### src/rtl/cpu_ctrl_pkg.sv
// Shared state encoding, opcode constants and opcode-class decode for control_sequencer.
package cpu_ctrl_pkg;

  localparam int STATE_W = 4;
  localparam int OP_W    = 5;

  typedef enum logic [STATE_W-1:0] {
    S_RST, S_T0, S_T1, S_T2, S_T3, S_T4, S_T5, S_T6, S_T7, S_HALT
  } state_e;

  localparam logic [OP_W-1:0] OP_LD   = 5'd0;
  localparam logic [OP_W-1:0] OP_LDI  = 5'd1;
  localparam logic [OP_W-1:0] OP_ST   = 5'd2;
  localparam logic [OP_W-1:0] OP_ADD  = 5'd3;
  localparam logic [OP_W-1:0] OP_SUB  = 5'd4;
  localparam logic [OP_W-1:0] OP_AND  = 5'd5;
  localparam logic [OP_W-1:0] OP_OR   = 5'd6;
  localparam logic [OP_W-1:0] OP_ROR  = 5'd7;
  localparam logic [OP_W-1:0] OP_ROL  = 5'd8;
  localparam logic [OP_W-1:0] OP_SHR  = 5'd9;
  localparam logic [OP_W-1:0] OP_SHRA = 5'd10;
  localparam logic [OP_W-1:0] OP_SHL  = 5'd11;
  localparam logic [OP_W-1:0] OP_ADDI = 5'd12;
  localparam logic [OP_W-1:0] OP_ANDI = 5'd13;
  localparam logic [OP_W-1:0] OP_ORI  = 5'd14;
  localparam logic [OP_W-1:0] OP_DIV  = 5'd15;
  localparam logic [OP_W-1:0] OP_MUL  = 5'd16;
  localparam logic [OP_W-1:0] OP_NEG  = 5'd17;
  localparam logic [OP_W-1:0] OP_NOT  = 5'd18;
  localparam logic [OP_W-1:0] OP_BR   = 5'd19;
  localparam logic [OP_W-1:0] OP_JR   = 5'd20;
  localparam logic [OP_W-1:0] OP_MFHI = 5'd24;
  localparam logic [OP_W-1:0] OP_MFLO = 5'd25;
  localparam logic [OP_W-1:0] OP_NOP  = 5'd26;
  localparam logic [OP_W-1:0] OP_HALT = 5'd27;

  typedef enum logic [3:0] {
    CLS_ALU_R, CLS_ALU_I, CLS_UNARY, CLS_MULDIV, CLS_LD, CLS_LDI, CLS_ST,
    CLS_BR, CLS_JR, CLS_MFHI, CLS_MFLO, CLS_NOP, CLS_HALT
  } op_class_e;

  // Undefined opcodes fall into CLS_NOP so they retire after an empty T3.
  function automatic op_class_e op_class(input logic [OP_W-1:0] op);
    case (op)
      OP_ADD, OP_SUB, OP_AND, OP_OR, OP_ROR, OP_ROL,
      OP_SHR, OP_SHRA, OP_SHL:   return CLS_ALU_R;
      OP_ADDI, OP_ANDI, OP_ORI:  return CLS_ALU_I;
      OP_NEG, OP_NOT:            return CLS_UNARY;
      OP_DIV, OP_MUL:            return CLS_MULDIV;
      OP_LD:                     return CLS_LD;
      OP_LDI:                    return CLS_LDI;
      OP_ST:                     return CLS_ST;
      OP_BR:                     return CLS_BR;
      OP_JR:                     return CLS_JR;
      OP_MFHI:                   return CLS_MFHI;
      OP_MFLO:                   return CLS_MFLO;
      OP_HALT:                   return CLS_HALT;
      default:                   return CLS_NOP;
    endcase
  endfunction

  function automatic logic [OP_W-1:0] alu_imm_op(input logic [OP_W-1:0] op);
    case (op)
      OP_ANDI: return OP_AND;
      OP_ORI:  return OP_OR;
      default: return OP_ADD;
    endcase
  endfunction

endpackage

### src/rtl/control_sequencer.sv
// Hard-wired control unit: fetch T0-T2, opcode-dependent execute T3-T7, HALT.
// Build option CTRL_MEM_WAIT_EN stretches memory states until mem_ready is sampled high.
module control_sequencer
  import cpu_ctrl_pkg::*;
(
  input  logic               clock,
  input  logic               clear,
  input  logic [OP_W-1:0]    ir_op,
  input  logic               con_ff,
  input  logic               mem_ready,
  output logic Gra, Grb, Grc, Rin, Rout, BAout,
  output logic HIout, HIin, LOout, LOin, Zhighout, Zlowout, Zin, Yin, Cout,
  output logic MDRout, MDRin, MARin, PCout, PCin, IRin, IncPC, CONin,
  output logic read, write,
  output logic [OP_W-1:0]    opcode,
  output logic               run,
  output logic [STATE_W-1:0] o_dbg_state
);

  state_e    r_state;
  state_e    w_next;
  op_class_e w_cls;

  assign w_cls       = op_class(ir_op);
  assign o_dbg_state = r_state;

  always_ff @(posedge clock or negedge clear) begin
    if (!clear) r_state <= S_RST;
    else        r_state <= w_next;
  end

  always_comb begin
    w_next = r_state;
    case (r_state)
      S_RST: w_next = S_T0;
      S_T0:  w_next = S_T1;
      S_T1:  w_next = S_T2;
      S_T2:  w_next = S_T3;
      S_T3: begin
        case (w_cls)
          CLS_HALT:                            w_next = S_HALT;
          CLS_JR, CLS_MFHI, CLS_MFLO, CLS_NOP: w_next = S_T0;
          default:                             w_next = S_T4;
        endcase
      end
      S_T4:  w_next = (w_cls == CLS_UNARY) ? S_T0 : S_T5;
      S_T5: begin
        case (w_cls)
          CLS_ALU_R, CLS_ALU_I, CLS_LDI: w_next = S_T0;
          default:                       w_next = S_T6;
        endcase
      end
      S_T6:  w_next = (w_cls == CLS_LD || w_cls == CLS_ST) ? S_T7 : S_T0;
      S_T7:  w_next = S_T0;
      S_HALT: w_next = S_HALT;
      default: w_next = S_RST;
    endcase
`ifdef CTRL_MEM_WAIT_EN
    // Any state strobing memory stays put until the memory reports done.
    if ((read || write) && !mem_ready) w_next = r_state;
`endif
  end

`ifndef CTRL_MEM_WAIT_EN
  logic w_unused_mem_ready;
  assign w_unused_mem_ready = mem_ready;
`endif

  always_comb begin
    {Gra, Grb, Grc, Rin, Rout, BAout} = '0;
    {HIout, HIin, LOout, LOin, Zhighout, Zlowout, Zin, Yin, Cout} = '0;
    {MDRout, MDRin, MARin, PCout, PCin, IRin, IncPC, CONin} = '0;
    {read, write} = '0;
    opcode = OP_NOP;
    run    = 1'b1;
    case (r_state)
      S_T0: {PCout, MARin, IncPC, Zin} = '1;
      S_T1: {Zlowout, PCin, read, MDRin} = '1;
      S_T2: {MDRout, IRin} = '1;
      S_T3: begin
        case (w_cls)
          CLS_ALU_R, CLS_MULDIV, CLS_ALU_I: {Grb, Rout, Yin} = '1;
          CLS_UNARY: begin
            {Grb, Rout, Zin} = '1;
            opcode = ir_op;
          end
          CLS_LD, CLS_LDI, CLS_ST: {Grb, BAout, Yin} = '1;
          CLS_BR:   {Gra, Rout, CONin} = '1;
          CLS_JR:   {Gra, Rout, PCin} = '1;
          CLS_MFHI: {HIout, Gra, Rin} = '1;
          CLS_MFLO: {LOout, Gra, Rin} = '1;
          default: ;
        endcase
      end
      S_T4: begin
        case (w_cls)
          CLS_ALU_R, CLS_MULDIV: begin
            {Grc, Rout, Zin} = '1;
            opcode = ir_op;
          end
          CLS_ALU_I: begin
            {Cout, Zin} = '1;
            opcode = alu_imm_op(ir_op);
          end
          CLS_UNARY: {Zlowout, Gra, Rin} = '1;
          CLS_LD, CLS_LDI, CLS_ST: begin
            {Cout, Zin} = '1;
            opcode = OP_ADD;
          end
          CLS_BR: {PCout, Yin} = '1;
          default: ;
        endcase
      end
      S_T5: begin
        case (w_cls)
          CLS_ALU_R, CLS_ALU_I, CLS_LDI: {Zlowout, Gra, Rin} = '1;
          CLS_MULDIV:                    {Zlowout, LOin} = '1;
          CLS_LD, CLS_ST:                {Zlowout, MARin} = '1;
          CLS_BR: begin
            {Cout, Zin} = '1;
            opcode = OP_ADD;
          end
          default: ;
        endcase
      end
      S_T6: begin
        case (w_cls)
          CLS_MULDIV: {Zhighout, HIin} = '1;
          CLS_LD:     {read, MDRin} = '1;
          CLS_ST:     {Gra, Rout, MDRin} = '1;
          CLS_BR: begin
            Zlowout = 1'b1;
            PCin    = con_ff;
          end
          default: ;
        endcase
      end
      S_T7: begin
        case (w_cls)
          CLS_LD:  {MDRout, Gra, Rin} = '1;
          CLS_ST:  write = 1'b1;
          default: ;
        endcase
      end
      S_HALT: run = 1'b0;
      default: ;
    endcase
  end

endmodule

### config.mk
export PLATFORM = asap7
export DESIGN_NAME = control_sequencer
export DESIGN_NICKNAME = d
export VERILOG_FILES = /design/src/rtl/cpu_ctrl_pkg.sv /design/src/rtl/control_sequencer.sv
export SDC_FILE = /design/constraint.sdc
export NUM_CORES = 1
export LEC_CHECK = 0
export BUFFER_PORTS_ARGS = -buffer_cell BUFx2_ASAP7_75t_R
export CORE_MARGIN = 1
export CORE_UTILIZATION = 44
export CORNER = BC
export CTS_CLUSTER_SIZE = 8
export DETAILED_ROUTE_END_ITERATION = 7
export PLACE_DENSITY = 0.72
export SLEW_MARGIN = 20
export SYNTH_ARGS = -nofsm -noshare
export SYNTH_HDL_FRONTEND = slang
export SYNTH_SLANG_ARGS = --single-unit
### constraint.sdc
# times in ps, capacitances in fF
create_clock -name clock -period 213 [get_ports clock]
set_input_delay 21.3 -clock clock [delete_from_list [all_inputs] [get_ports clock]]
set_output_delay 21.3 -clock clock [all_outputs]
set_load 5 [all_outputs]
Word level (Yosys, flattened, before mapping)
Memories as Yosys holds them, arrays and structs flattened.
Index checks and enable logic that the tools add are counted.
- ROM bits: 128
- memories: 1
- output and inout port bits: 35
- latch bits: 0
- input bits: 9
- bits in registers: 4
- word-level logic and storage cells: 94
- memory bits (writable): 0
- muxes and demuxes: 54
- multipliers: 0
- equality and inequality tests: 23
- add/subtract/negate cells: 0
- shift-type cells: 0
- reductions and logical operators: 15
- magnitude comparators: 0
- bitwise operators: 0
- divide/modulo/power cells: 0
- memory list (name ; depth ; width ; read ports ; clocked after memory_dff ; write ports ; RTL line ; source):
    (name not given) ; 32 ; 4 ; 1 ; 0 ; 0 ; cpu_ctrl_pkg.sv:44 ; case (op)
- operators by type and width (cell ; count):
    $pmux W4 S9 ; 1
    $eq A4 B3 Y1 const B ; 8
    $mux W1 ; 31
    $pmux W5 S3 ; 2
    $eq A4 B4 Y1 const B ; 7
    $eq A4 B2 Y1 const B ; 4
    $pmux W1 S2 ; 7
    $pmux W1 S4 ; 3
    $reduce_or A4 Y1 ; 3
    $reduce_or A6 Y1 ; 2
    $eq A5 B4 Y1 const B ; 2
    $mux W5 ; 2
    $eq A4 B1 Y1 const B ; 2
    $logic_not A4 Y1 ; 2
    $pmux W4 S2 ; 1
    $reduce_or A2 Y1 ; 4
    $reduce_or A7 Y1 ; 1
    $mux W3 ; 2
    $pmux W1 S3 ; 2
    $pmux W3 S2 ; 1
    $reduce_or A3 Y1 ; 2
    $pmux W1 S5 ; 1
    $mux W4 ; 1
    $logic_or A1 B1 Y1 ; 1

Logic depth before layout (Yosys ltp)
Gate-level depths: netlist of run 1.
An unclocked memory read counts as a cell.
- word-level depth: 5
- depth in mapped cells: 7
- mapped depth without buffers: 5

Worst setup path before layout of run 1
Ideal clock, no wire load.
- kind: register to output
- start point: register r_state[3], in the netlist o_dbg_state[3]
- end point: output opcode[0]
- path buffers: 1
- required time: 191.7 ps
- arrival: 183.8 ps
- slack: 7.9 ps
- cell stages (with the launch flop): 6
- path through: DFFASRHQNx1 -> BUFx3 -> INVx2 -> OR4x2 -> AOI21x1 -> OA21x2
- longest elaborated chain between the ends: 2
- elaborated cells between the ends (all ways): 4
- classes of those cells: eq/ne: 3; mux: 1
- ends and longest elaborated chain (what ; RTL line ; source):
    from (decl) ; control_sequencer.sv:20 ; state_e r_state;
    from (signal assigned) ; control_sequencer.sv:29 ; else r_state <= w_next;
    $eq A4 B3 Y1 ; control_sequencer.sv:76 ; case (r_state)
    $pmux W5 S3 (*) ; control_sequencer.sv:76 ;
    to (decl) ; control_sequencer.sv:15 ; output logic [OP_W-1:0] opcode,
Every way passes the cells marked *; elsewhere a longest branch is shown, timed or not.

Final worst setup path of run 1
- start point: register r_state[0], in the netlist o_dbg_state[0]
- end point: output Zin
- longest elaborated chain between the ends: 2
- elaborated cells between the ends (all ways): 5
- classes of those cells: eq/ne: 4; mux: 1
- ends and longest elaborated chain (what ; RTL line ; source):
    $eq A4 B3 Y1 / $eq A4 B1 Y1 (equally long branches) ; control_sequencer.sv:76 ;
    $pmux W1 S4 (*) ; control_sequencer.sv:76 ;
    to (decl) ; control_sequencer.sv:12 ; output logic HIout, HIin, LOout, LOin, Zhighout, Zlowout, Zin, Yin, Cout,
Marks and branches as above.

==> results.md, run 1 <==
* Synthesized area per cell at 0.107 µm²
* Longest Clk Path Bufs at 2
* Ports at 44
* Clock group share of total power at 0.051
* Final worst slack at -13.9 ps
* Max_cap viols at 0
* Register share of total power at 0.099
* Clk root buf: BUFx2
* PortBufs at 42
* Die Ht at 7.93 µm
* Final Hold Fails at 0
* Most common cell after layout, fill and taps aside: BUFx3
* Global-route wire length before repair at 664 µm
* Pin count of the biggest net entering global routing at 17
* Sw Ratio at 0.501
* WP data required at 192 ps
* TNS Setup at -56.9 ps
* Max Fclk at 4410 MHz
* Finished Layout Cells at 241
* DRT Wirelength at 412 µm
* Initial core utilization at 0.464
* Antenna diode count at 0
* Post-layout util at 0.630
* Synth Instances at 144
* Psw at 0.291 mW
* Worst Hold Class: primary input to async pin
* Via density at 6.71
* Fin crit share at 1.07
* GRT Resource Usage Total at 0.0817
* DR pass1 iterations at 4
* Placed Instances at 227
* Post-layout minimum cycle time at 227 ps
* H-tree Lvls at 1
* Outcome: finished, violations left
* Vias in the first global route at 1,530
* GRT overflow at 0
* Slew @ Worst Pin at 45.8 ps
* Syn. warnings at 1
* Failing checks: setup timing
* Unique cell type count in the Yosys netlist at 38
* Routability Congestion at 0.477
* Nets at 210
* DP HPWL at 327 µm
* Die area at 62.9 µm²
* Worst-path clk slew at 7 ps
* RSZ-0062 raised after global routing: yes
* Post-synthesis sequential area ratio at 0.0980
* Leakage power at 15.4 nW
* Clock sinks at 4
* Share of total power in combinational logic at 0.850
* Avg WL per Cell at 1.71 µm
* Worst skew pair latency at 25 ps
* DRC at 0
* DRT iter0 DRCs at 38
* Int Pwr at 0.290 mW
* Yosys reg bits at 4
* Die W at 7.93 µm
* ANT nets after route at 0
* Final slew viol count at 0
* Max reg flops at 4
* Via count at 1,618
* Post-synthesis cell area at 15.5 µm²
* Setup Slack @ Placement at 2.64 ps
* Crit path launch type: register
* Flop2flop setup slack at 38 ps
* Worst VDD drop at 17,400 µV
* Most frequent cells in the layout: BUFx3, BUFx2, AND2x2
* Core Region at 33.4 µm²
* WP data arrival at 206 ps
* CTS tree: built
* Crit end category: output port
* Share of cells above drive strength 1 at 0.583
* Layout area overhead at 35.8%
* Setup CP Type: register to output port
* Worst rel slew slack at 0.857
* Pwr Total at 0.581 mW
* Final setup fails at 10
* CP Max Fanout at 5
* PD cells at 27,700 mW/mm²
* Worst Skew at 0.759 ps
* Site Rows at 21
* CTS buffer count at 3
-- metrics by stage --
step | cell area, µm² | hold slack (ps)
4_1_cts | 20.8 | 1.96
6_report | 21.0 | 2.36
3_3_place_gp | 19.3 | 18.3
2_1_floorplan | 15.6 | 4.40
3_5_place_dp | 19.3 | 18.8
5_1_grt | 21.0 | 1.46
-- power by group through the flow --
stage | Clock (mW) | Combinational (mW) | Sequential, mW
4_1_cts | 0.0297 | 0.489 | 0.0579
6_report | 0.0297 | 0.494 | 0.0577
3_3_place_gp | 0 | 0.436 | 0.0594
3_5_place_dp | 0 | 0.439 | 0.0600
2_1_floorplan | 0 | 0.359 | 0.0496
5_1_grt | 0.0313 | 0.510 | 0.0587
-- critical path, cell delays in order, from the launching register on --
cell,delay (ps)
DFFASRHQNx1,55
BUFx3,22
AND4x2,13
AO32x1,26
AO21x2,23
OR3x2,25
BUFx6f,15
-- per-layer routing --
layer  wire length (µm)  track usage  vias to the layer above  share of wire
M1                    -            -                      627              -
M5                   17       0.0207                        0          0.041
M2                  130        0.175                      810           0.32
M4                   59       0.0234                       22           0.14
M3                  205        0.175                      159           0.50
M6                    0            0                        0              0
M7                    0            0                        -              0
-- cells in the mapped netlist --
library cell,n,area [µm²]
AND2x2,13,1.14
AND2x4,1,0.146
AND3x1,6,0.525
AND3x2,1,0.102
AND4x1,7,0.714
AND4x2,2,0.233
AND5x1,2,0.233
AO211x2,1,0.233
AO21x1,10,0.875
AO21x2,2,0.204
AO221x1,3,0.437
AO31x2,1,0.233
AO32x1,4,0.467
AOI21x1,3,0.350
AOI221x1,1,0.204
AOI22x1,1,0.146
BUFx2,5,0.365
BUFx3,4,0.350
BUFx4f,1,0.117
BUFx6f,5,0.729
DFFASRHQNx1,4,1.52
INVx1,8,0.350
INVx2,2,0.117
INVx3,3,0.219
NAND2x1,9,0.787
NOR2x1,3,0.262
NOR2x2,1,0.146
OA211x2,5,0.583
OA21x2,6,0.612
OAI21x1,6,0.700
OR2x2,5,0.437
OR3x1,9,0.787
OR3x2,1,0.102
OR4x1,4,0.408
OR4x2,1,0.117
TIEHIx1,1,0.0437
XNOR2x2,1,0.160
XOR2x2,2,0.321
-- final cells by class --
type / count / area [µm²]
fillers: 206 / 12.4
repair buffers: 64 / 5.51
flip-flops and latches: 4 / 1.52
inverters: 13 / 0.685
tie cells: 4 / 0.175
well taps: 42 / 1.22
multi-input cells: 111 / 11.7
clock buffers: 3 / 0.219
-- repair_timing --
item                                   4_1_cts  5_1_grt
endpoints found under the hold margin        4        0
hold buffers                                 1        0
setup buffers                                9        1
pin swaps                                    9        3
setup endpoints to repair                   15       19
gates resized for setup                     21        5
-- logic make-up after synthesis --
group / Yosys count / share of synthesized area
buffers and inverters: 28 / 0.145
AO/OA/AOI/OAI: 43 / 0.326
XOR/XNOR: 3 / 0.0311
flip-flops: 4 / 0.0980
other: 1 / 0.00283
AND/OR/NAND/NOR: 65 / 0.397
-- path summary, 6_finish.rpt --
path | from | end | cells past startpoint
setup / recovery | o_dbg_state[0]$_DFF_PN0_ | Zin | 6
hold / removal | clear | o_dbg_state[1]$_DFF_PN0_ | 2
setup reg to reg | o_dbg_state[1]$_DFF_PN0_ | o_dbg_state[3]$_DFF_PN0_ | 5
hold reg to reg | o_dbg_state[2]$_DFF_PN0_ | o_dbg_state[1]$_DFF_PN0_ | 2
max in group asynchronous | clear | o_dbg_state[3]$_DFF_PN0_ | 2
min in group clock | ir_op[4] | o_dbg_state[2]$_DFF_PN0_ | 5
Note: power is estimated with default switching activity, not from simulation.
==> run 2: changes to the inputs <==
--- a/config.mk
+++ b/config.mk
@@ -12,6 +12,7 @@
 export CTS_CLUSTER_SIZE = 8
 export DETAILED_ROUTE_END_ITERATION = 7
 export PLACE_DENSITY = 0.72
+export SKIP_CTS_REPAIR_TIMING = 1
 export SLEW_MARGIN = 20
 export SYNTH_ARGS = -nofsm -noshare
 export SYNTH_HDL_FRONTEND = slang
==> run 2 against run 1 <==
Net effect:
- the run still ends with setup timing unresolved
- power is 3.1% higher
- worst setup slack better by 6.1 ps
- register-to-register slack hardly changed
- flip-flop and latch count stayed put
- fmax is 2.8% higher
- non-clock buffer count is 2 higher
- highest routed layer unchanged
==> results.md, run 2 (same netlist as run 1, synthesis figures left out) <==
* Max reg flops at 4
* Cell family with most CP delay: compound AO/OA/AOI/OAI gates
* RSZ-0062 raised after global routing: yes
* Routability Congestion at 0.477
* Share of cells above drive strength 1 at 0.592
* Worst Skew at 0.926 ps
* DRC at 0
* Outcome: finished, violations left
* Final worst slack at -7.77 ps
* PD cells at 28,200 mW/mm²
* Buffers plus inverters on the worst setup path at 3
* Fin area at 21.2 µm²
* Nets at 212
* Antenna diode count at 0
* Worst Hold Class: primary input to async pin
* Crit path launch type: register
* Die W at 7.93 µm
* Ports at 44
* Layout area overhead at 37.2%
* Final Hold Fails at 0
* ANT nets after route at 0
* Final slew viol count at 0
* WP data arrival at 199 ps
* Final setup fails at 9
* Vias in the first global route at 1,485
* Via density at 6.81
* Initial core utilization at 0.464
* Finished Layout Cells at 243
* Crit-path slowest cell: DFFASRHQNx1
* Hold Worst Slack at 2.17 ps
* DR pass1 iterations at 4
* Leakage power at 15.5 nW
* Failing checks: setup timing
* DP HPWL at 327 µm
* Avg WL per Cell at 1.75 µm
* CP Max Fanout at 5
* Max_cap viols at 0
* Site Rows at 21
* Pin count of the biggest net entering global routing at 17
* Core Region at 33.4 µm²
* H-tree Lvls at 1
* Filler instances at 205
* Most frequent cell on the critical path: BUFx6f
* WP data required at 192 ps
* Max Fclk at 4530 MHz
* Pwr Total at 0.599 mW
* CTS buffer count at 3
* Die area at 62.9 µm²
* Flop2flop setup slack at 37 ps
* Slew @ Worst Pin at 45.9 ps
* Setup CP Type: register to output port
* Via count at 1,654
* Worst-path clk slew at 7 ps
* DRT iter0 DRCs at 26
* Most common cell after layout, fill and taps aside: BUFx2
* Placed Instances at 227
* Crit-path cells: BUFx6f, INVx5, AND4x2, AO32x1, AO21x2, OR3x2, BUFx6f
* Worst VDD drop at 16,900 µV
* Worst skew pair latency at 25 ps
* Worst rel slew slack at 0.856
* Most frequent cells in the layout: BUFx2, BUFx3, AND2x2
* Crit path largest cell delay at 46 ps
* GRT overflow at 0
* Post-layout minimum cycle time at 221 ps
* Setup Slack @ Placement at 2.64 ps
* Clock sinks at 4
* Post-layout util at 0.636
* Crit end category: output port
* PortBufs at 42
* GRT Resource Usage Total at 0.0791
* Global-route wire length before repair at 643 µm
* TNS Setup at -40.0 ps
* CTS tree: built
* Die Ht at 7.93 µm
* Fin crit share at 1.04
* Post-placement cell area at 19.3 µm²
* Longest Clk Path Bufs at 2
* DRT Wirelength at 425 µm
* Clk root buf: BUFx2
[run 2: cell count changes in the layout (fill, tap and decap cells not counted), sizes merged]
cell | previous run | this run
BUF | 67 | 69
[run 2: where the power goes]
| part | switching [mW] | total, mW | internal (mW) |
|---|---|---|---|
| Sequential | 0.0111 | 0.0541 | 0.0430 |
| Clock | 0.0112 | 0.0297 | 0.0185 |
| Combinational | 0.277 | 0.515 | 0.239 |
| Total | 0.299 | 0.599 | 0.300 |
[run 2: worst paths after layout]
kind | from | endpoint | cells past startpoint
min in group clock | ir_op[4] | o_dbg_state[2]$_DFF_PN0_ | 5
max in group asynchronous | clear | o_dbg_state[3]$_DFF_PN0_ | 2
worst max register to register | o_dbg_state[0]$_DFF_PN0_ | o_dbg_state[3]$_DFF_PN0_ | 5
worst min-delay path | clear | o_dbg_state[1]$_DFF_PN0_ | 2
worst max-delay path | o_dbg_state[0]$_DFF_PN0_ | Zin | 7
worst min register to register | o_dbg_state[2]$_DFF_PN0_ | o_dbg_state[1]$_DFF_PN0_ | 2
[run 2: routing by layer]
metal,up-vias,GRT usage,wire [µm]
M2,812,0.172,138
M3,182,0.171,211
M6,0,0,0
M4,29,0.0207,61
M1,631,-,-
M7,-,0,0
M5,0,0.0171,13
[run 2: worst register-to-register path, delay by kind of cell, from the launching register on]
kind / cells / stage delay, ps
flip-flops: 1 / 46
AND/OR/NAND/NOR: 3 / 78
AO/OA/AOI/OAI: 1 / 19
buffers and inverters: 1 / 19
[run 2: final cells by class]
cell class	instances	area [µm²]	share of cell area
flip-flops and latches	4	1.52	0.0714
well taps	42	1.22	0.0577
repair buffers	66	5.57	0.262
tie cells	4	0.175	0.00824
clock buffers	3	0.219	0.0103
multi-input cells	111	11.8	0.556
inverters	13	0.714	0.0337
